`config.mk`:
```
export PLATFORM = ihp-sg13g2
export DESIGN_NAME = ctech_lib_sync_event_arbiter
export DESIGN_NICKNAME = d
export VERILOG_FILES = /design/src/rtl/ctech_lib_sync_event_arbiter.sv
export SDC_FILE = /design/constraint.sdc
export NUM_CORES = 1
export LEC_CHECK = 0
export ABC_AREA = 1
export ABC_CLOCK_PERIOD_IN_PS = 3600
export BUFFER_PORTS_ARGS = -buffer_cell sg13g2_buf_2
export CAP_MARGIN = 25
export CELL_PAD_IN_SITES_DETAIL_PLACEMENT = 1
export CELL_PAD_IN_SITES_GLOBAL_PLACEMENT = 1
export CORE_UTILIZATION = 31
export CTS_CLUSTER_DIAMETER = 150
export DETAILED_ROUTE_END_ITERATION = 16
export GPL_ROUTABILITY_DRIVEN = 0
export HOLD_SLACK_MARGIN = 0.15
export PLACE_DENSITY = 0.58
export SLEW_MARGIN = 5
export SYNTH_ARGS = -nofsm -noshare
export SYNTH_HDL_FRONTEND = slang
export SYNTH_SLANG_ARGS = --single-unit
```
`constraint.sdc`:
```
create_clock -name clk -period 3.6 [get_ports clk]
set_clock_uncertainty 0.1 [all_clocks]
set_input_delay 0.18 -clock clk [delete_from_list [all_inputs] [get_ports clk]]
set_output_delay 0.18 -clock clk [all_outputs]
set_load 0.03 [all_outputs]
```
`src/rtl/ctech_lib_sync_event_arbiter.sv`:
```
// ctech_lib_sync_event_arbiter
// Concentrates N_SRC asynchronous level-toggle event sources into one
// valid/ready channel in the clk domain.
//
// Each source goes through a set-style 3-flop synchronizer, modelled after
// the ctech_lib_triplesync_set cell. Reset loads the synchronizer with 1, so
// an input that is held high through reset never produces an event.
//
// A rising edge on a source increments that source's pending counter. A
// one-entry output slot presents one event at a time. The slot picks the
// next source round-robin from rr_ptr.
//
// Optional feature macro: CTECH_SYNC_EVT_DROP_CNT_EN
//   When defined, the block adds output drop_cnt[7:0]. This is a saturating
//   total of all evt_drop bits.
//
// Slot FSM
//   state   | meaning
//   S_EMPTY | no event presented (evt_vld=0)
//   S_FULL  | evt_id presented, held until evt_rdy

module ctech_lib_sync_event_arbiter #(
   parameter  int N_SRC = 4,
   parameter  int CNT_W = 2,
   localparam int ID_W  = $clog2(N_SRC)
) (
   input  logic             clk,
   input  logic             rst_b,
   input  logic [N_SRC-1:0] async_in,
   output logic             evt_vld,
   output logic [ID_W-1:0]  evt_id,
   input  logic             evt_rdy,
   output logic [N_SRC-1:0] evt_drop,
`ifdef CTECH_SYNC_EVT_DROP_CNT_EN
   output logic [7:0]       drop_cnt,
`endif
   output logic             busy
);

   typedef enum logic {S_EMPTY, S_FULL} slot_state_t;

   localparam logic [CNT_W-1:0] CNT_MAX  = '1;
   localparam logic [ID_W:0]    N_SRC_EXT = (ID_W+1)'(N_SRC);
   localparam logic [ID_W-1:0]  LAST_ID   = ID_W'(N_SRC - 1);

   logic [N_SRC-1:0] sync_1, sync_2, sync_3, sync_q;
   logic [N_SRC-1:0] edge_det;
   logic [N_SRC-1:0] load;
   logic [N_SRC-1:0] drop_nxt;
   logic [N_SRC-1:0] cnt_nz;
   logic [CNT_W-1:0] cnt [N_SRC];

   slot_state_t      slot_state;
   logic [ID_W-1:0]  rr_ptr;
   logic             slot_free;
   logic             win_found;
   logic [ID_W-1:0]  win_id;
   logic [ID_W-1:0]  win_next;

   // Set-style triple synchronizer plus one delay stage for edge detection.
   always_ff @(posedge clk or negedge rst_b) begin
      if (!rst_b) begin
         sync_1 <= '1;
         sync_2 <= '1;
         sync_3 <= '1;
         sync_q <= '1;
      end else begin
         sync_1 <= async_in;
         sync_2 <= sync_1;
         sync_3 <= sync_2;
         sync_q <= sync_3;
      end
   end

   assign edge_det = sync_3 & ~sync_q;

   // Round-robin scan: walk from rr_ptr downward in priority so the lowest offset wins.
   always_comb begin
      logic [ID_W:0] sum;
      win_found = 1'b0;
      win_id    = '0;
      sum       = '0;
      for (int k = N_SRC - 1; k >= 0; k--) begin
         sum = {1'b0, rr_ptr} + (ID_W+1)'(k);
         if (sum >= N_SRC_EXT) sum = sum - N_SRC_EXT;
         if (cnt[sum[ID_W-1:0]] != '0) begin
            win_found = 1'b1;
            win_id    = sum[ID_W-1:0];
         end
      end
   end

   assign slot_free = (slot_state == S_EMPTY) || evt_rdy;
   assign win_next  = (win_id == LAST_ID) ? '0 : win_id + 1'b1;

   // One-hot pull from the winning counter whenever the slot reloads.
   always_comb begin
      load = '0;
      if (slot_free && win_found) load[win_id] = 1'b1;
   end

   // Drop happens only when a new edge meets a full counter that is not draining this cycle.
   always_comb begin
      drop_nxt = '0;
      cnt_nz   = '0;
      for (int i = 0; i < N_SRC; i++) begin
         drop_nxt[i] = edge_det[i] && !load[i] && (cnt[i] == CNT_MAX);
         cnt_nz[i]   = (cnt[i] != '0);
      end
   end

   // Pending counters: +edge, -load, saturate at max.
   always_ff @(posedge clk or negedge rst_b) begin
      if (!rst_b) begin
         for (int i = 0; i < N_SRC; i++) cnt[i] <= '0;
         evt_drop <= '0;
      end else begin
         for (int i = 0; i < N_SRC; i++) begin
            if (edge_det[i] && !load[i] && (cnt[i] != CNT_MAX))
               cnt[i] <= cnt[i] + 1'b1;
            else if (!edge_det[i] && load[i])
               cnt[i] <= cnt[i] - 1'b1;
         end
         evt_drop <= drop_nxt;
      end
   end

   // Output slot FSM; evt_id and rr_ptr only move on a load.
   always_ff @(posedge clk or negedge rst_b) begin
      if (!rst_b) begin
         slot_state <= S_EMPTY;
         evt_id     <= '0;
         rr_ptr     <= '0;
      end else begin
         case (slot_state)
            S_EMPTY: begin
               if (win_found) begin
                  slot_state <= S_FULL;
                  evt_id     <= win_id;
                  rr_ptr     <= win_next;
               end
            end
            S_FULL: begin
               if (evt_rdy) begin
                  if (win_found) begin
                     evt_id <= win_id;
                     rr_ptr <= win_next;
                  end else begin
                     slot_state <= S_EMPTY;
                  end
               end
            end
            default: slot_state <= S_EMPTY;
         endcase
      end
   end

   assign evt_vld = (slot_state == S_FULL);
   assign busy    = evt_vld || (|cnt_nz);

`ifdef CTECH_SYNC_EVT_DROP_CNT_EN
   logic [8:0] drop_sum;

   // Add this cycle's drop pulses to the running total, clamped at 255.
   always_comb begin
      drop_sum = {1'b0, drop_cnt};
      for (int i = 0; i < N_SRC; i++) drop_sum = drop_sum + 9'(evt_drop[i]);
   end

   // Saturating loss counter.
   always_ff @(posedge clk or negedge rst_b) begin
      if (!rst_b)              drop_cnt <= '0;
      else if (drop_sum > 9'd255) drop_cnt <= 8'd255;
      else                     drop_cnt <= drop_sum[7:0];
   end
`endif

endmodule
```
`ihp-sg13g2_excerpts/config.mk`:
```
# Excerpt of ihp-sg13g2/config.mk
# A value set with ?= is a default, which the design's own settings replace.
export DONT_USE_CELLS += \
sg13g2_lgcp_1 \
sg13g2_sighold \
sg13g2_slgcp_1 \
sg13g2_dfrbp_2
export CORE_MARGIN ?= 17.5
export PLACE_DENSITY ?= 0.65
export MIN_ROUTING_LAYER    ?= Metal2
export MAX_ROUTING_LAYER    ?= Metal5
```
`ihp-sg13g2_excerpts/tech.lef`:
```
# Excerpt of ihp-sg13g2/lef/sg13g2_tech.lef
LAYER Metal2
  TYPE ROUTING ;
  DIRECTION VERTICAL ;
  PITCH 0.48 ;
  WIDTH 0.20 ;
END Metal2
LAYER Metal3
  TYPE ROUTING ;
  DIRECTION HORIZONTAL ;
  PITCH 0.42 ;
  WIDTH 0.20 ;
END Metal3
LAYER Metal4
  TYPE ROUTING ;
  DIRECTION VERTICAL ;
  PITCH 0.48 ;
  WIDTH 0.20 ;
END Metal4
LAYER Metal5
  TYPE ROUTING ;
  DIRECTION HORIZONTAL ;
  PITCH 0.42 ;
  WIDTH 0.20 ;
END Metal5
# Excerpt of ihp-sg13g2/lef/sg13g2_stdcell.lef
SITE CoreSite
  CLASS CORE ;
  SIZE 0.48 BY 3.78 ;
END CoreSite
```
`ihp-sg13g2_excerpts/setRC.tcl`:
```
# Excerpt of ihp-sg13g2/setRC.tcl
# kohm/um and pF/um, for estimates until the routed wires are extracted.
set_layer_rc -layer Metal2 -resistance 2.53519E-03 -capacitance 1.69121E-04
set_layer_rc -layer Metal3 -resistance 1.54329E-03 -capacitance 1.82832E-04
set_layer_rc -layer Metal4 -resistance 6.31424E-04 -capacitance 1.66454E-04
set_layer_rc -layer Metal5 -resistance 6.84051E-04 -capacitance 8.57431E-05
set_wire_rc -signal -resistance 2.07259E-03 -capacitance 1.73072E-04
set_wire_rc -clock -resistance 2.48603E-03 -capacitance 1.44812E-04
```
`ihp-sg13g2_excerpts/cells.lib`:
```
/* Parts of the Liberty data used for synthesis and timing (excerpt, values as in the source).
   Cells: for some kinds of gate, the type with the most total area after synthesis (run 1). Some
   cells of the worst setup path after synthesis (run 1) are included. Delay tables are given for
   some arcs of that path. Where several tables fit an arc's edges, the slowest sets its delay;
   tables that set no delay on this path are left out. Everything else is left out. */
/* ihp-sg13g2/lib/sg13g2_stdcell_typ_1p20V_25C.lib */
library (sg13g2_stdcell_typ_1p20V_25C) {
  delay_model : table_lookup;
  capacitive_load_unit (1,pf);
  leakage_power_unit : "1pW";
  time_unit : "1ns";
  voltage_unit : "1V";
  nom_temperature : 25;
  nom_voltage : 1.2;
  operating_conditions (sg13g2_stdcell_typ_1p20V_25C) {
    process : 1;
    temperature : 25;
    voltage : 1.2;
  }
  lu_table_template (TIMING_DELAY_7x7ds1) {
    variable_1 : input_net_transition;
    variable_2 : total_output_net_capacitance;
  }
  cell (sg13g2_dfrbpq_1) {
    area : 48.9888;
    cell_leakage_power : 510.516;
    pin (Q) {
      direction : "output";
      function : "IQ";
    }
    pin (CLK) {
      direction : "input";
      capacitance : 0.00276968;
    }
    pin (D) {
      direction : "input";
      capacitance : 0.00141962;
    }
    pin (RESET_B) {
      direction : "input";
      capacitance : 0.00508666;
    }
    ff (IQ,IQN) {
      clear : "RESET_B'";
      clocked_on : "CLK";
      next_state : "D";
    }
  }
  cell (sg13g2_inv_1) {
    area : 5.4432;
    cell_leakage_power : 63.0032;
    pin (Y) {
      direction : "output";
      function : "!(A)";
    }
    pin (A) {
      direction : "input";
      capacitance : 0.00286745;
    }
  }
  cell (sg13g2_inv_4) {
    area : 10.8864;
    pin (Y) {
      direction : "output";
      function : "!(A)";
      timing () {
        related_pin : "A";
        timing_sense : negative_unate;
        timing_type : combinational;
        cell_fall (TIMING_DELAY_7x7ds1) {
          index_1 ("0.0186, 0.0966, 0.174, 0.3294, 0.6408, 1.263, 2.5074");
          index_2 ("0.001, 0.0936, 0.156, 0.2592, 0.432, 0.72, 1.2");
          values ( \
            "0.0162646, 0.0721143, 0.106943, 0.164463, 0.260761, 0.421334, 0.688736", \
            "0.0319803, 0.117677, 0.155566, 0.214491, 0.310953, 0.471342, 0.73874", \
            "0.0399339, 0.151627, 0.196367, 0.260684, 0.359729, 0.520436, 0.787565", \
            "0.0498548, 0.202455, 0.260076, 0.338028, 0.4494, 0.616963, 0.884761", \
            "0.0632911, 0.277363, 0.355427, 0.458509, 0.59727, 0.791468, 1.07765", \
            "0.0809626, 0.381209, 0.492814, 0.63427, 0.822692, 1.06998, 1.41155", \
            "0.10351, 0.516585, 0.67809, 0.883321, 1.14304, 1.48649, 1.93155" \
          );
        }
      }
    }
    pin (A) {
      direction : "input";
      capacitance : 0.0112211;
    }
  }
  cell (sg13g2_nand2_1) {
    area : 7.2576;
    cell_leakage_power : 81.2456;
    pin (Y) {
      direction : "output";
      function : "!(A*B)";
    }
    pin (A) {
      direction : "input";
      capacitance : 0.00288593;
    }
    pin (B) {
      direction : "input";
      capacitance : 0.00297812;
    }
  }
  cell (sg13g2_o21ai_1) {
    area : 9.072;
    cell_leakage_power : 126.64;
    pin (Y) {
      direction : "output";
      function : "!((A1+A2)*B1)";
      timing () {
        related_pin : "B1";
        timing_sense : negative_unate;
        timing_type : combinational;
        when : "(!A1 * A2)";
        cell_rise (TIMING_DELAY_7x7ds1) {
          index_1 ("0.0186, 0.0966, 0.174, 0.3294, 0.6408, 1.263, 2.5074");
          index_2 ("0.001, 0.0234, 0.039, 0.0648, 0.108, 0.18, 0.3");
          values ( \
            "0.0262113, 0.103863, 0.156151, 0.242507, 0.386914, 0.627693, 1.0289", \
            "0.049992, 0.147256, 0.200681, 0.287231, 0.43188, 0.672791, 1.0747", \
            "0.0625123, 0.18345, 0.241251, 0.329751, 0.474512, 0.715363, 1.11694", \
            "0.0802571, 0.241576, 0.311932, 0.411152, 0.56194, 0.803997, 1.20556", \
            "0.103777, 0.328262, 0.421662, 0.547293, 0.722422, 0.979961, 1.38616", \
            "0.13537, 0.446501, 0.576663, 0.744918, 0.972709, 1.28196, 1.72688", \
            "0.176977, 0.604649, 0.788552, 1.02673, 1.33513, 1.7471, 2.29607" \
          );
        }
      }
    }
    pin (A1) {
      direction : "input";
      capacitance : 0.00337155;
    }
    pin (A2) {
      direction : "input";
      capacitance : 0.0033406;
    }
    pin (B1) {
      direction : "input";
      capacitance : 0.00320963;
    }
  }
}
```
# After elaboration in Yosys (flattened, before gate mapping)
# Index checks and enable logic that the tools add are counted.
[totals] register_bits=33 inputBits=7 out_inout_bits=8 word_cells=141
[op_classes] addsub=16 order_cmp=10 eq_ne=10 mux=45 n_bitwise=7 reduce_logical=41
[op_table] cell="2-to-1 mux 2 bit" n=29
[op_table] cell="nonzero test 2 bit" n=12
[op_table] cell="greater-or-equal comparator 3 bit, second input constant" n=7
[op_table] cell="logical AND 1 bit" n=18
[op_table] cell="binary-select mux 2 bit (select 2 bit)" n=4
[op_table] cell="subtractor 2 x 1 -> 2 bit, second input constant" n=8
[op_table] cell="NOT 2 -> 3 bit" n=4
[op_table] cell="adder 2 x 1 -> 2 bit, second input constant" n=5
[op_table] cell="equality test 2 bit, second input constant" n=5
[op_table] cell="!= test 2 bit, second input constant" n=5
[op_table] cell="logical NOT 1 bit" n=8
[op_table] cell="case mux 2 bit (2 select lines)" n=2
[op_table] cell="2-to-1 mux 1 bit" n=7
[op_table] cell="adder 2 x 2 -> 3 bit, second input constant" n=2
[op_table] cell="AND 4 bit" n=1
[op_table] cell="2-to-1 mux 4 bit" n=1
[op_table] cell="NOT 4 bit" n=1
[op_table] cell="OR reduction 4 bit" n=1
[op_table] cell="adder 2 x 1 -> 3 bit, second input constant" n=1
[op_table] cell="greater-or-equal comparator 2 x 3 -> 1 bit, second input constant" n=1
[op_table] cell="less-than comparator 2 x 3 -> 1 bit, second input constant" n=1
[op_table] cell="demux 1 bit (select 2 bit)" n=1
[op_table] cell="greater-or-equal comparator 2 x 1 -> 1 bit, second input constant" n=1
[op_table] cell="logical OR 1 bit" n=2
[op_table] cell="other kinds (2)" n=2

# Logic depth before layout (Yosys ltp)
# Gate-level depths: netlist (run 1).
[logic_depth] depth_word=21 depth_mapped=15 depth_no_buf=14

# Least setup slack after synthesis (run 1)
# No wires, ideal clock.
[synth_path] path_kind="reg-to-reg" startpoint="register rr_ptr[0]" endpoint="register cnt[2] in the netlist's numbering" setup_time_ps=127 t_arrival_ps=1041 required_ps=3373 path_slack_ps=2331 path_stages_with_launch=14 n_path_buf=1 synth_period_minus_slack_ps=1269 cell_sequence="dfrbpq_1 -> buf_16 -> inv_8 -> nand2_2 -> nand2_1 -> nand2_2 -> nor2_2 -> nor2b_2 -> inv_4 -> nor2_2 -> nand3_1 -> nand2_1 -> nand2_1 -> o21ai_1"
[synth_via] elab_chain_cells=21 word_cells_on_any_way=56 cone_classes="add/sub (7); order compare (6); mux (28); bitwise (4); reduce/logical (11)"
[synth_lines] item="from (decl)" line="54" source="logic [ID_W-1:0] rr_ptr;"
[synth_lines] item="from (signal assigned)" line="140" source="rr_ptr <= win_next;"
[synth_lines] item="from (signal assigned)" line="147" source="rr_ptr <= win_next;"
[synth_lines] item="adder 2 x 2 -> 3 bit" line="84" source="sum = {1'b0, rr_ptr} + (ID_W+1)'(k);"
[synth_lines] item="greater-or-equal comparator 3 bit / subtractor 2 x 1 -> 2 bit (equally long branches)" line="85" source="if (sum >= N_SRC_EXT) sum = sum - N_SRC_EXT;"
[synth_lines] item="2-to-1 mux 2 bit" line="85"
[synth_lines] item="NOT 2 -> 3 bit (implied by the code)" line="86" source="if (cnt[sum[ID_W-1:0]] != '0) begin"
[synth_lines] item="binary-select mux 2 bit (select 2 bit)" line="86"
[synth_lines] item="2-to-1 mux 2 bit (implied by the code) (2 in series)" line="86"
[synth_lines] item="nonzero test 2 bit" line="86"
[synth_lines] item="2-to-1 mux 2 bit (4 in series)" line="86"
[synth_lines] item="less-than comparator 2 x 3 -> 1 bit (implied by the code) / greater-or-equal comparator 2 x 1 -> 1 bit (equally long branches)" line="99" source="if (slot_free && win_found) load[win_id] = 1'b1;"
[synth_lines] item="logical AND 1 bit (implied by the code)" line="99"
[synth_lines] item="2-to-1 mux 1 bit (implied by the code)" line="99"
[synth_lines] item="demux 1 bit (select 2 bit)" line="99"
[synth_lines] item="2-to-1 mux 4 bit (*)" line="99"
[synth_lines] item="logical NOT 1 bit" line="119" source="if (edge_det[i] && !load[i] && (cnt[i] != CNT_MAX))"
[synth_lines] item="logical AND 1 bit (2 in series)" line="119"
[synth_lines] item="2-to-1 mux 2 bit / nonzero test 2 bit (equally long branches)"
[synth_lines] item="to (signal, indexed assignment)" line="120" source="cnt[i] <= cnt[i] + 1'b1;"
[synth_lines] item="to (signal, indexed assignment)" line="122" source="cnt[i] <= cnt[i] - 1'b1;"
[synth_lines] item="to (decl)" line="51" source="logic [CNT_W-1:0] cnt [N_SRC];"
# Every way passes the cells marked *; elsewhere a longest branch is shown, timed or not. The select of a mux whose other input is x is not followed.
# A chain may end at the register's enable or synchronous reset.

# Worst setup path after layout (run 1)
[layout_path] startpoint="register rr_ptr[0]" endpoint="register cnt[0] in the netlist's numbering"
# The elaborated chain is that of the path after synthesis.

# The excerpt's cells in the synthesized netlist (run 1)
[synth_cell_usage] cell="dfrbpq_1" n=33 area_um2=1616.6
[synth_cell_usage] cell="nand2_1" n=39 area_um2=283.0
[synth_cell_usage] cell="o21ai_1" n=12 area_um2=108.9
[synth_cell_usage] cell="inv_1" n=17 area_um2=92.5
[synth_cell_usage] cell="inv_4" n=1 area_um2=10.9
[synth_cell_usage] cell="types not in the excerpt (17)" n=58 area_um2=613.2
[synth_cell_usage] cell="total" n=160 area_um2=2725.2

# Slew, load and delay along the worst setup path after synthesis (run 1)
# No wires, ideal clock.
[synth_path_start] path_kind="reg-to-reg" launch_clock_arrival_ns=0.0000
[synth_arcs] cell="dfrbpq_1" pins="CLK to Q" edge_in_out="rise to rise" in_slew_ns=0.0000 load_pF=0.0173 cell_delay_ns=0.1948
[synth_arcs] cell="buf_16" pins="A to X" edge_in_out="rise to rise" in_slew_ns=0.0798 load_pF=0.0498 cell_delay_ns=0.0953
[synth_arcs] cell="inv_8" pins="A to Y" edge_in_out="rise to fall" in_slew_ns=0.0290 load_pF=0.0255 cell_delay_ns=0.0259
[synth_arcs] cell="nand2_2" pins="B to Y" edge_in_out="fall to rise" in_slew_ns=0.0178 load_pF=0.0062 cell_delay_ns=0.0318
[synth_arcs] cell="nand2_1" pins="B to Y" edge_in_out="rise to fall" in_slew_ns=0.0294 load_pF=0.0083 cell_delay_ns=0.0696
[synth_arcs] cell="nand2_2" pins="A to Y" edge_in_out="fall to rise" in_slew_ns=0.0618 load_pF=0.0150 cell_delay_ns=0.0551
[synth_arcs] cell="nor2_2" pins="A to Y" edge_in_out="rise to fall" in_slew_ns=0.0491 load_pF=0.0113 cell_delay_ns=0.0488
[synth_arcs] cell="nor2b_2" pins="A to Y" edge_in_out="fall to rise" in_slew_ns=0.0342 load_pF=0.0331 cell_delay_ns=0.1323
[synth_arcs] cell="inv_4" pins="A to Y" edge_in_out="rise to fall" in_slew_ns=0.1528 load_pF=0.0144 cell_delay_ns=0.0529
[synth_arcs] cell="nor2_2" pins="A to Y" edge_in_out="fall to rise" in_slew_ns=0.0380 load_pF=0.0144 cell_delay_ns=0.0862
[synth_arcs] cell="nand3_1" pins="A to Y" edge_in_out="rise to fall" in_slew_ns=0.0862 load_pF=0.0060 cell_delay_ns=0.0987
[synth_arcs] cell="nand2_1" pins="B to Y" edge_in_out="fall to rise" in_slew_ns=0.0838 load_pF=0.0065 cell_delay_ns=0.0671
[synth_arcs] cell="nand2_1" pins="A to Y" edge_in_out="rise to fall" in_slew_ns=0.0516 load_pF=0.0031 cell_delay_ns=0.0494
[synth_arcs] cell="o21ai_1" pins="B1 to Y" edge_in_out="fall to rise" in_slew_ns=0.0366 load_pF=0.0014 cell_delay_ns=0.0332
[synth_capture] t_arrival_ns=1.0412 required_ns=3.3727 path_slack_ns=2.3314

==> metrics.txt, run 1 <==
initial antenna violation count=0; Initial DRC Count=39; P&R area growth vs syn=21.0%; Clock Path Buffers=2; Max Slew Vio Count=0; tapcell count=0; cell count after synthesis=160; Seq/Total Area, Yosys=59.3%; Rel. slew slack=90.3%; clock slew seen by the registers of the worst setup and hold paths=40 ps; RSZ-0062 raised after global routing=no; Max Clock Freq=between 600 and 700 MHz; CP top delay family=simple AND/OR/NAND/NOR gates; Synthesis Warnings=1; post-synthesis cell type count=22; min Tclk post-route=1550 ps; Fin. Hold Viols=0; Worst setup EP type=register; Clock Latency Late Sink=220 ps; clk root buf=buf_4; vias per std cell=5.37; initial core utilization=between 30% and 40%; PD cells=roughly 370 mW/mm²; Core Area=0.00845 mm²; Post-Syn Area=roughly 0.0027 mm²; # port buffers=14; status=finished clean; first-pass GRT wire length=7600 µm; Rows=24; crit path from=rr_ptr[0]$_DFFE_PN0P_; # DRC=0; Setup-failing EPs final=0; Yosys top cell by area=dfrbpq_1; Mean Syn Cell Area=17.0 µm²; Filler cells=609; worst path bufs/invs=2; Crit path arrival time=1550 ps; CTS tree=done; Synth top area share=59.3%; final net count=around 210; Hold/Removal Path Class=register to register; width of the chip=129 µm; Critical Path Max Stage Delay=330 ps; Worst path most repeated cell=nand2_1; vias in the first global route=~1,300; DR WL/cell=20.9 µm; gr usage total=4.34%; Reg-to-Reg Start=rr_ptr[0]$_DFFE_PN0P_; Worst Slack Setup Final=around 2000 ps; total CTS buffers=9; Metal2 WL=2600 µm; Setup WS pre-CTS=2060 ps; worst-path cell chain=inv_8, nand2_2, nand2_1, nand2_2, nor2_2, nor2b_2, inv_4, nor2_2, nand3_1, nand2_1, nand2_1, o21ai_1; Metal4 wire len=roughly 55 µm; PostCTS Resize Cnt=0; Worst Tran Pin Value=243 ps; crit share post-route=43.1%; Crit Path Category=register to register; H-tree levels=3; grt ovf=0; die area=0.0166 mm²; pin count of the biggest net entering global routing=9; die height=129 µm; antenna-violating nets left=0; startpoint of the worst hold path=cnt[5]$_DFFE_PN0P_; Metal3 routed WL=1750 µm; slowest cell on the critical path=dfrbpq_1; CP max FO=8; Area contributors post-synth=dfrbpq_1, nand2_1, nand3_1, o21ai_1, inv_1; Net Count, Synth=167; setup TNS=0 ps; number of synthesized register bits=33; CP Launch Type=register; Static Leakage=~0.32 µW; Critical Path RT=3600 ps; via count=1,133; pins over their fanout limit=0; IO Pins=15; max-cap violations=0; drt pass-1 iters=4; ANT cells=0; share of layout cells above drive strength 1=17.5%; clock sink count=33; Routed WL=4410 µm; Peak VDD IR=0.00214 V; HPWL Detailed=~3200 µm
worst reg2reg max path: stages, from the launching register on:
cell and delay, ps:
dfrbpq_1 330, inv_8 70, nand2_2 50, nand2_1 90, nand2_2 70, nor2_2 60, nor2b_2 170, inv_4 70
nor2_2 110, nand3_1 120, nand2_1 90, nand2_1 60, o21ai_1 40
state kept, by name (all words and copies together) (netlist names):
name / cells
sync_3: 4
rr_ptr: 2
evt_drop: 4
evt_vld: 1
sync_q: 4
sync_1: 4
cnt: 8
evt_id: 2
sync_2: 4
placed cells by master, fill, tap and decap left out, types with 3 or more instances in the layout:
cell type      count
nand3_1           14
dfrbpq_1          33
nor2_1            10
buf_4              9
inv_1             24
buf_1              4
nand2_2            7
dlygate4sd3_1     18
o21ai_1           12
buf_2             14
nand2_1           39
nand2b_1           7
nor2b_1            3
final timing paths:
check,endpoint,slack (ps),cells past startpoint
worst min-delay path,evt_drop[1]$_DFF_PN0_,210,2
worst max register to register,cnt[0]$_DFFE_PN0P_,2050,12
max in group asynchronous,cnt[7]$_DFFE_PN0P_,2390,4
worst min register to register,evt_drop[1]$_DFF_PN0_,210,2
min in group asynchronous,sync_1[2]$_DFF_PN1_,460,2
worst max-delay path,cnt[0]$_DFFE_PN0P_,2050,12
cell type report:
type / count / area (µm²) / area share (%)
clock inverters: 7 / 38.1 / 1.16
inverters: 19 / 122 / 3.69
clock buffers: 9 / 131 / 3.96
repair buffers: 36 / 450 / 13.6
multi-input cells: 107 / 942 / 28.5
flip-flops and latches: 33 / 1620 / 49.0
repair_timing:
action                    4_1_cts  5_1_grt
hold buffers                   18        0
setup buffers                   0        0
hold endpoints to repair       23        0
where the power goes:
group | switching, µW | total [µW] | internal (µW)
Clock | 92.6 | 190 | 97.3
Combinational | 236 | 377 | 142
Sequential | 55.1 | 656 | 601
Total | 383 | 1220 | 840
layer usage:
layer / up-vias / global-route usage, % / share of wire [%]
Metal1: 631 / - / -
Metal2: 490 / 11.9 / 59
Metal3: 12 / 6.16 / 40
Metal4: 0 / 0 / 1.2
Metal5: - / 0 / 0
cell families (layout without fill, tap and decap cells):
group	count (synthesis)	count (layout)	synth area share (%)
simple gates	86	86	26.4
flops	33	33	59.3
compound gates	18	18	6.52
xor+xnor	3	3	1.60
buf+inv	20	71	6.13
metrics by stage:
| step | power (µW) | area, µm² | hold slack [ps] | util [%] | instances |
|---|---|---|---|---|---|
| 2_1_floorplan | 951 | 2730 | 83.6 | - | 160 |
| 3_3_place_gp | 1010 | 2840 | 84.5 | 33.6 | 177 |
| 3_5_place_dp | 1030 | 2840 | 85.9 | 33.6 | 177 |
| 4_1_cts | 1240 | 3300 | 213 | 39.0 | 211 |
| 5_1_grt | 1320 | 3300 | 230 | 39.0 | 211 |
| 6_report | 1220 | 3300 | 208 | 39.0 | 211 |
synthesized netlist by cell type:
| master | n |
|---|---|
| nor2b_2 | 1 |
| xnor2_1 | 2 |
| nor2_2 | 2 |
| nand2b_1 | 7 |
| nor2b_1 | 3 |
| o21ai_1 | 12 |
| a21o_1 | 2 |
| nand2_2 | 7 |
| inv_1 | 17 |
| a22oi_1 | 1 |
| nand3_1 | 14 |
| buf_16 | 1 |
| a21oi_2 | 1 |
| dfrbpq_1 | 33 |
| a21oi_1 | 2 |
| xor2_1 | 1 |
| nand2_1 | 39 |
| inv_4 | 1 |
| nand4_1 | 2 |
| inv_8 | 1 |
| nor2_1 | 10 |
| nand2b_2 | 1 |
(Power assumes the default switching activity.)
==> run 2: changes to the inputs <==
--- a/config.mk
+++ b/config.mk
@@ -6,7 +6,7 @@
 export NUM_CORES = 1
 export LEC_CHECK = 0
 export ABC_AREA = 1
-export ABC_CLOCK_PERIOD_IN_PS = 3600
+export ABC_CLOCK_PERIOD_IN_PS = 1400
 export BUFFER_PORTS_ARGS = -buffer_cell sg13g2_buf_2
 export CAP_MARGIN = 25
 export CELL_PAD_IN_SITES_DETAIL_PLACEMENT = 1
@@ -16,7 +16,7 @@
 export DETAILED_ROUTE_END_ITERATION = 16
 export GPL_ROUTABILITY_DRIVEN = 0
 export HOLD_SLACK_MARGIN = 0.15
-export PLACE_DENSITY = 0.58
+export PLACE_DENSITY = 0.6
 export SLEW_MARGIN = 5
 export SYNTH_ARGS = -nofsm -noshare
 export SYNTH_HDL_FRONTEND = slang
==> constraint.sdc (replaced) <==
create_clock -name clk -period 1.4 [get_ports clk]
set_clock_uncertainty 0.1 [all_clocks]
set_input_delay 0.07 -clock clk [delete_from_list [all_inputs] [get_ports clk]]
set_output_delay 0.07 -clock clk [all_outputs]
set_load 0.03 [all_outputs]
==> run 2 against run 1 <==
The run now ends with negative setup slack unresolved; maximum frequency is 1.7% higher; combinational power grew to 3.8 times the previous value; flip-flop and latch count is the same; first-iteration DRC count increased by 13%; design area rose by 11%; global-route usage up 0.44 points; sequential power increased by 150%; worst setup slack lost 2200 ps; power grew to 2.9 times the previous value; clock power grew to 2.5 times the previous value; core utilization is 4.4 points higher.
==> metrics.txt, run 2 (same netlist as run 1, synthesis figures left out) <==
Worst Slack Setup Final=-125 ps (-2170 ps); grt ovf=0 (unchanged); Worst Tran Pin Value=235 ps (-7.87 ps); Critical Path RT=1400 ps (-2200 ps); # DRC=0 (unchanged); commonest non-fill, non-tap cell in the layout=buf_1; Initial DRC Count=44 (+13%); Max Slew Vio Count=0 (unchanged); Routed WL=5220 µm (+18%); CP Launch Type=register; CTS tree=done; initial core utilization=32.3% (unchanged); Fin. Hold Viols=0 (unchanged); max-cap violations=0 (unchanged); crit share post-route=109% (+66 points); Peak VDD IR=0.00553 V (+160%); final net count=251 (+18%); Non-Filler Instances=249 (+18%); Clock Latency Late Sink=220 ps (about the same); # port buffers=14 (unchanged); IO Pins=15 (unchanged); Clock Path Buffers=2 (unchanged); min Tclk post-route=1530 ps (-25.6 ps); Rel. slew slack=90.6% (+0.31 points); width of the chip=129 µm (unchanged); pins over their fanout limit=0 (unchanged); Worst setup EP type=register; die height=129 µm (unchanged); CP max FO=7 (-1); initial antenna violation count=0 (unchanged); Static Leakage=0.297 µW (-7.4%); Crit path arrival time=1530 ps (-20 ps); antenna-violating nets left=0 (unchanged); drt pass-1 iters=4 (unchanged); Crit Path Category=register to register; failing checks=negative setup slack; share of layout cells above drive strength 1=22.9% (+5.4 points); Hold/Removal Path Class=register to register; Max Clock Freq=656 MHz (+1.7%); DR WL/cell=21.0 µm (+0.31%); vias per std cell=5.10 (-4.9%); clock sink count=33 (unchanged); PD cells=967 mW/mm² (+160%); vias in the first global route=1,407 (+12%); first-pass GRT wire length=8500 µm (+12%); HPWL Detailed=3740 µm (+17%); pin count of the biggest net entering global routing=9 (unchanged); gr usage total=4.79% (+0.44 points); Filler cells=603 (-0.99%); max reg flops=8 (unchanged); status=finished with violations; placed cells=200 (+13%); H-tree levels=3 (unchanged); clk root buf=buf_4; Layout Utilization=43.4% (+4.4 points); Rows=24 (unchanged); ANT cells=0 (unchanged); RSZ-0062 raised after global routing=yes; Core Area=0.00845 mm² (unchanged); tapcell count=0 (unchanged); commonest cells after routing, fill and taps aside=buf_1, dfrbpq_1, inv_1, nand2_1, nand2_2; Top reg by flops=cnt; via count=1,271 (+12%); total CTS buffers=9 (unchanged); die area=0.0166 mm² (unchanged); Setup-failing EPs final=13 (+13); clock slew seen by the registers of the worst setup and hold paths=40 ps (about the same); P&R area growth vs syn=34.6%
run 2: where the power goes:
part | total, µW | internal (µW) | switching, µW
Clock | 484 | 250 | 233
Sequential | 1620 | 1550 | 68.4
Combinational | 1440 | 586 | 858
Total | 3540 | 2380 | 1160
run 2: routing by layer:
layer	vias to the layer above	share of wire (%)	wire length (µm)	global-route usage, %
Metal1	708	-	-	-
Metal2	557	65	3380	13.5
Metal3	6	35	1830	6.49
Metal4	0	0.27	14	0
Metal5	-	0	0	0
run 2: worst max-delay path, cell delays in order, from the launching register on:
cell and delay [ps]:
dfrbpq_1 190, buf_8 90, xor2_1 120, nand3_1 120
buf_1 110, nand2_2 40, nand2_2 70, nand2_2 60
nand2_2 50, nand2_2 70, nand3_1 160, nand2_2 70
nand2_2 50, nand2_2 30, nand2_1 60
run 2: stage by stage:
stage	hold WS (ps)	TNS (ps)	total power [µW]	worst slack [ps]	area [µm²]
6_report	212	-975	3540	-125	3670
5_1_grt	209	-2670	3770	-226	3670
4_1_cts	199	-434	3490	-79.2	3570
3_5_place_dp	79.7	-330	2860	-96.8	3020
3_3_place_gp	78.9	0	2790	50.3	3020
2_1_floorplan	20.8	0	2450	131	2730
run 2: timing repair:
action | CTS | global route
hold buffers | 18 | 0
setup buffers | 9 | 9
endpoints found under the setup margin | 9 | 17
endpoints found under the hold margin | 20 | 0
pin swaps | 6 | 14
resized for setup | 6 | 13
run 2: cell type report:
| cell class | count | area (µm²) | share of cell area [%] |
|---|---|---|---|
| clock buffer | 9 | 131 | 3.56 |
| clock inverter | 7 | 38.1 | 1.04 |
| inverter | 19 | 122 | 3.32 |
| multi-input combinational | 107 | 996 | 27.2 |
| sequential | 33 | 1620 | 44.1 |
| timing repair buffer | 74 | 762 | 20.8 |
run 2: path summary, 6_finish.rpt:
path                                  startpoint                   to  slack (ps)  cells after the start
setup / recovery           rr_ptr[0]$_DFFE_PN0P_   cnt[6]$_DFFE_PN0P_        -130                     14
hold / removal                cnt[5]$_DFFE_PN0P_   cnt[5]$_DFFE_PN0P_         210                      2
setup reg to reg           rr_ptr[0]$_DFFE_PN0P_   cnt[6]$_DFFE_PN0P_        -130                     14
hold reg to reg               cnt[5]$_DFFE_PN0P_   cnt[5]$_DFFE_PN0P_         210                      2
max in group asynchronous                  rst_b   cnt[5]$_DFFE_PN0P_         570                      3
min in group asynchronous                  rst_b  sync_1[3]$_DFF_PN1_         330                      2
==> run 3: changes to the inputs <==
--- a/config.mk
+++ b/config.mk
@@ -16,7 +16,7 @@
 export DETAILED_ROUTE_END_ITERATION = 16
 export GPL_ROUTABILITY_DRIVEN = 0
 export HOLD_SLACK_MARGIN = 0.15
-export PLACE_DENSITY = 0.6
+export PLACE_DENSITY_LB_ADDON = 0.1
 export SLEW_MARGIN = 5
 export SYNTH_ARGS = -nofsm -noshare
 export SYNTH_HDL_FRONTEND = slang
==> run 3 against run 2 <==
The flow still finishes with violations (negative setup slack); wire length decreased by 5.8%; critical endpoint is now cnt[3]$_DFFE_PN0P_; combinational power decreased by 8%; clock power decreased by 2%; non-clock buffer count decreased by 6; critical path type unchanged; largest cell class unchanged; hold slack got worse by 1.1 ps; die area unchanged.
==> metrics.txt, run 3 (same netlist as run 1, synthesis figures left out) <==
vias in the first global route=1,339 (-4.8%); Top reg by flops=cnt; Non-Filler Instances=243 (-2.4%); Layout Utilization=42.4% (-1.0 points); Metal2 WL=3080 µm (-8.7%); Worst Reg2Reg Path Length in Cells=8 (-6); Setup WS pre-CTS=-196 ps (-99.7 ps); Hold EP=sync_1[0]$_DFF_PN1_; final net count=245 (-2.4%); Initial DRC Count=57 (+30%); R2R setup slack=-90 ps (+40 ps); Static Leakage=0.302 µW (+1.8%); die height=129 µm (unchanged); tapcell count=0 (unchanged); Metal4 wire len=23 µm (+64%); crit share post-route=106% (-2.8 points); pins over their fanout limit=0 (unchanged); Crit Path Category=register to register; failing checks=negative setup slack; width of the chip=129 µm (unchanged); pin count of the biggest net entering global routing=9 (unchanged); Max Used Layer=Metal4; total CTS buffers=9 (unchanged); max reg flops=8 (unchanged); ANT cells=0 (unchanged); Fin. Hold Viols=0 (unchanged); gr usage total=4.59% (-0.20 points); first-pass GRT wire length=8140 µm (-4.2%); # port buffers=14 (unchanged); startpoint of the worst hold path=async_in[0]; via count=1,245 (-2.0%); Rel. slew slack=90.8% (+0.18 points); placed cells=200 (unchanged); Core Area=0.00845 mm² (unchanged); Setup-failing EPs final=10 (-3); CP max FO=8 (+1); combinational share of power=38.2% (-2.6 points); RSZ-0062 raised after global routing=yes; Max Slew Vio Count=0 (unchanged); reg2reg end=cnt[3]$_DFFE_PN0P_; IO Pins=15 (unchanged); status=finished with violations; Worst Tran Pin Value=230 ps (-4.54 ps); Max Clock Freq=673 MHz (+2.6%); HPWL Detailed=3750 µm (+0.27%); initial core utilization=32.3% (unchanged); clock slew seen by the registers of the worst setup and hold paths=40 ps (about the same); P&R area growth vs syn=31.4%; NetSw=1100 µW (-5.1%); Critical Path RT=1400 ps (about the same); grt ovf=0 (unchanged); H-tree levels=3 (unchanged); DR WL/cell=20.2 µm (-3.5%); Clock Path Buffers=2 (unchanged); worst-path cell chain=xor2_1, nand3_1, o21ai_1, a21oi_2, nor2_2, nand3_1, o21ai_1, nand2_1; worst hold path depth=3 (+1); Worst Slack Setup Final=-86.2 ps (+39.1 ps); clock share of power=13.8% (+0.2 points); Routed WL=4910 µm (-5.8%); switching share of power=31.9% (-0.79 points); clk root buf=buf_4; Hold/Removal Path Class=primary input to register; sequential power share=48.0% (+2.4 points); min Tclk post-route=1490 ps (-39.1 ps); PD cells=962 mW/mm² (-0.43%); clock sink count=33 (unchanged); drt pass-1 iters=4 (unchanged); commonest non-fill, non-tap cell in the layout=buf_1; Clock Latency Late Sink=220 ps (about the same); commonest cells after routing, fill and taps aside=buf_1, nand2_1, dfrbpq_1; Critical Path Max Stage Delay=260 ps (+70 ps); share of layout cells above drive strength 1=21.4% (-1.5 points); P_int=2340 µW (-1.6%); CP Launch Type=register; # DRC=0 (unchanged); die area=0.0166 mm² (unchanged); Filler cells=604 (+0.17%); antenna-violating nets left=0 (unchanged); Worst setup EP type=register; initial antenna violation count=0 (unchanged); slowest cell on the critical path=dfrbpq_2; CTS tree=done; Crit path arrival time=1490 ps (-40 ps); Peak VDD IR=0.00399 V (-28%); Rows=24 (unchanged); vias per std cell=5.12 (+0.37%); Reg-to-Reg Start=rr_ptr[0]$_DFFE_PN0P_; max-cap violations=0 (unchanged); Metal3 routed WL=1810 µm (-1.1%)
==> run 3: through the flow <==
step	setup TNS [ps]	power, µW	hold WS, ps	instance area, µm²
finish	-415	3450	211	3580
global placement	-300	2730	77.1	3000
CTS	-338	3410	197	3530
floorplan	0	2450	20.8	2730
global route	-1830	3680	188	3580
detailed placement	-1760	2790	80.3	3000
==> run 3: per-layer routing <==
layer | up-vias | GRT usage, %
Metal1 | 698 | -
Metal2 | 541 | 12.8
Metal5 | - | 0
Metal4 | 0 | 0
Metal3 | 6 | 6.36
==> run 3: timing repair <==
item	in CTS	in global routing
pin swaps	16	3
hold buffers	18	0
gates cloned	0	0
resized for setup	7	8
endpoints found under the hold margin	26	0
setup buffers	6	3
setup endpoints to repair	17	15
==> run 3: worst max-delay path by stage <==
stage / end / slack (ps) / cells after the start / start
global route: cnt[3]$_DFFE_PN0P_ / -180 / 8 / rr_ptr[0]$_DFFE_PN0P_
detailed placement: cnt[6]$_DFFE_PN0P_ / -200 / 12 / rr_ptr[0]$_DFFE_PN0P_
finish: cnt[3]$_DFFE_PN0P_ / -90 / 8 / rr_ptr[0]$_DFFE_PN0P_
floorplan: cnt[2]$_DFFE_PN0P_ / 130 / 13 / rr_ptr[0]$_DFFE_PN0P_
global placement: cnt[6]$_DFFE_PN0P_ / -60 / 12 / rr_ptr[0]$_DFFE_PN0P_
CTS: evt_drop[0]$_DFF_PN0_ / -50 / 10 / rr_ptr[0]$_DFFE_PN0P_
==> run 3: cell type report <==
type                    instances  area [µm²]  share of cell area (%)
multi-input cells             107         974                    27.2
repair buffers                 68         691                    19.3
clock buffers                   9         131                    3.65
clock inverters                 7        38.1                    1.06
flip-flops and latches         33        1620                    45.3
inverters                      19         123                    3.45
==> run 3: power groups by stage <==
| stage | registers [µW] | clock network, µW | logic [µW] |
|---|---|---|---|
| global placement | 1640 | 0 | 1090 |
| CTS | 1640 | 495 | 1270 |
| finish | 1650 | 475 | 1320 |
| detailed placement | 1650 | 0 | 1140 |
| floorplan | 1690 | 0 | 755 |
| global route | 1670 | 533 | 1480 |
==> run 3: worst max-delay path: cells and delay by family, from the launching register on <==
family | cells | cell delay [ps]
flops | 1 | 260
compound gates | 3 | 380
xor+xnor | 1 | 130
simple gates | 4 | 500
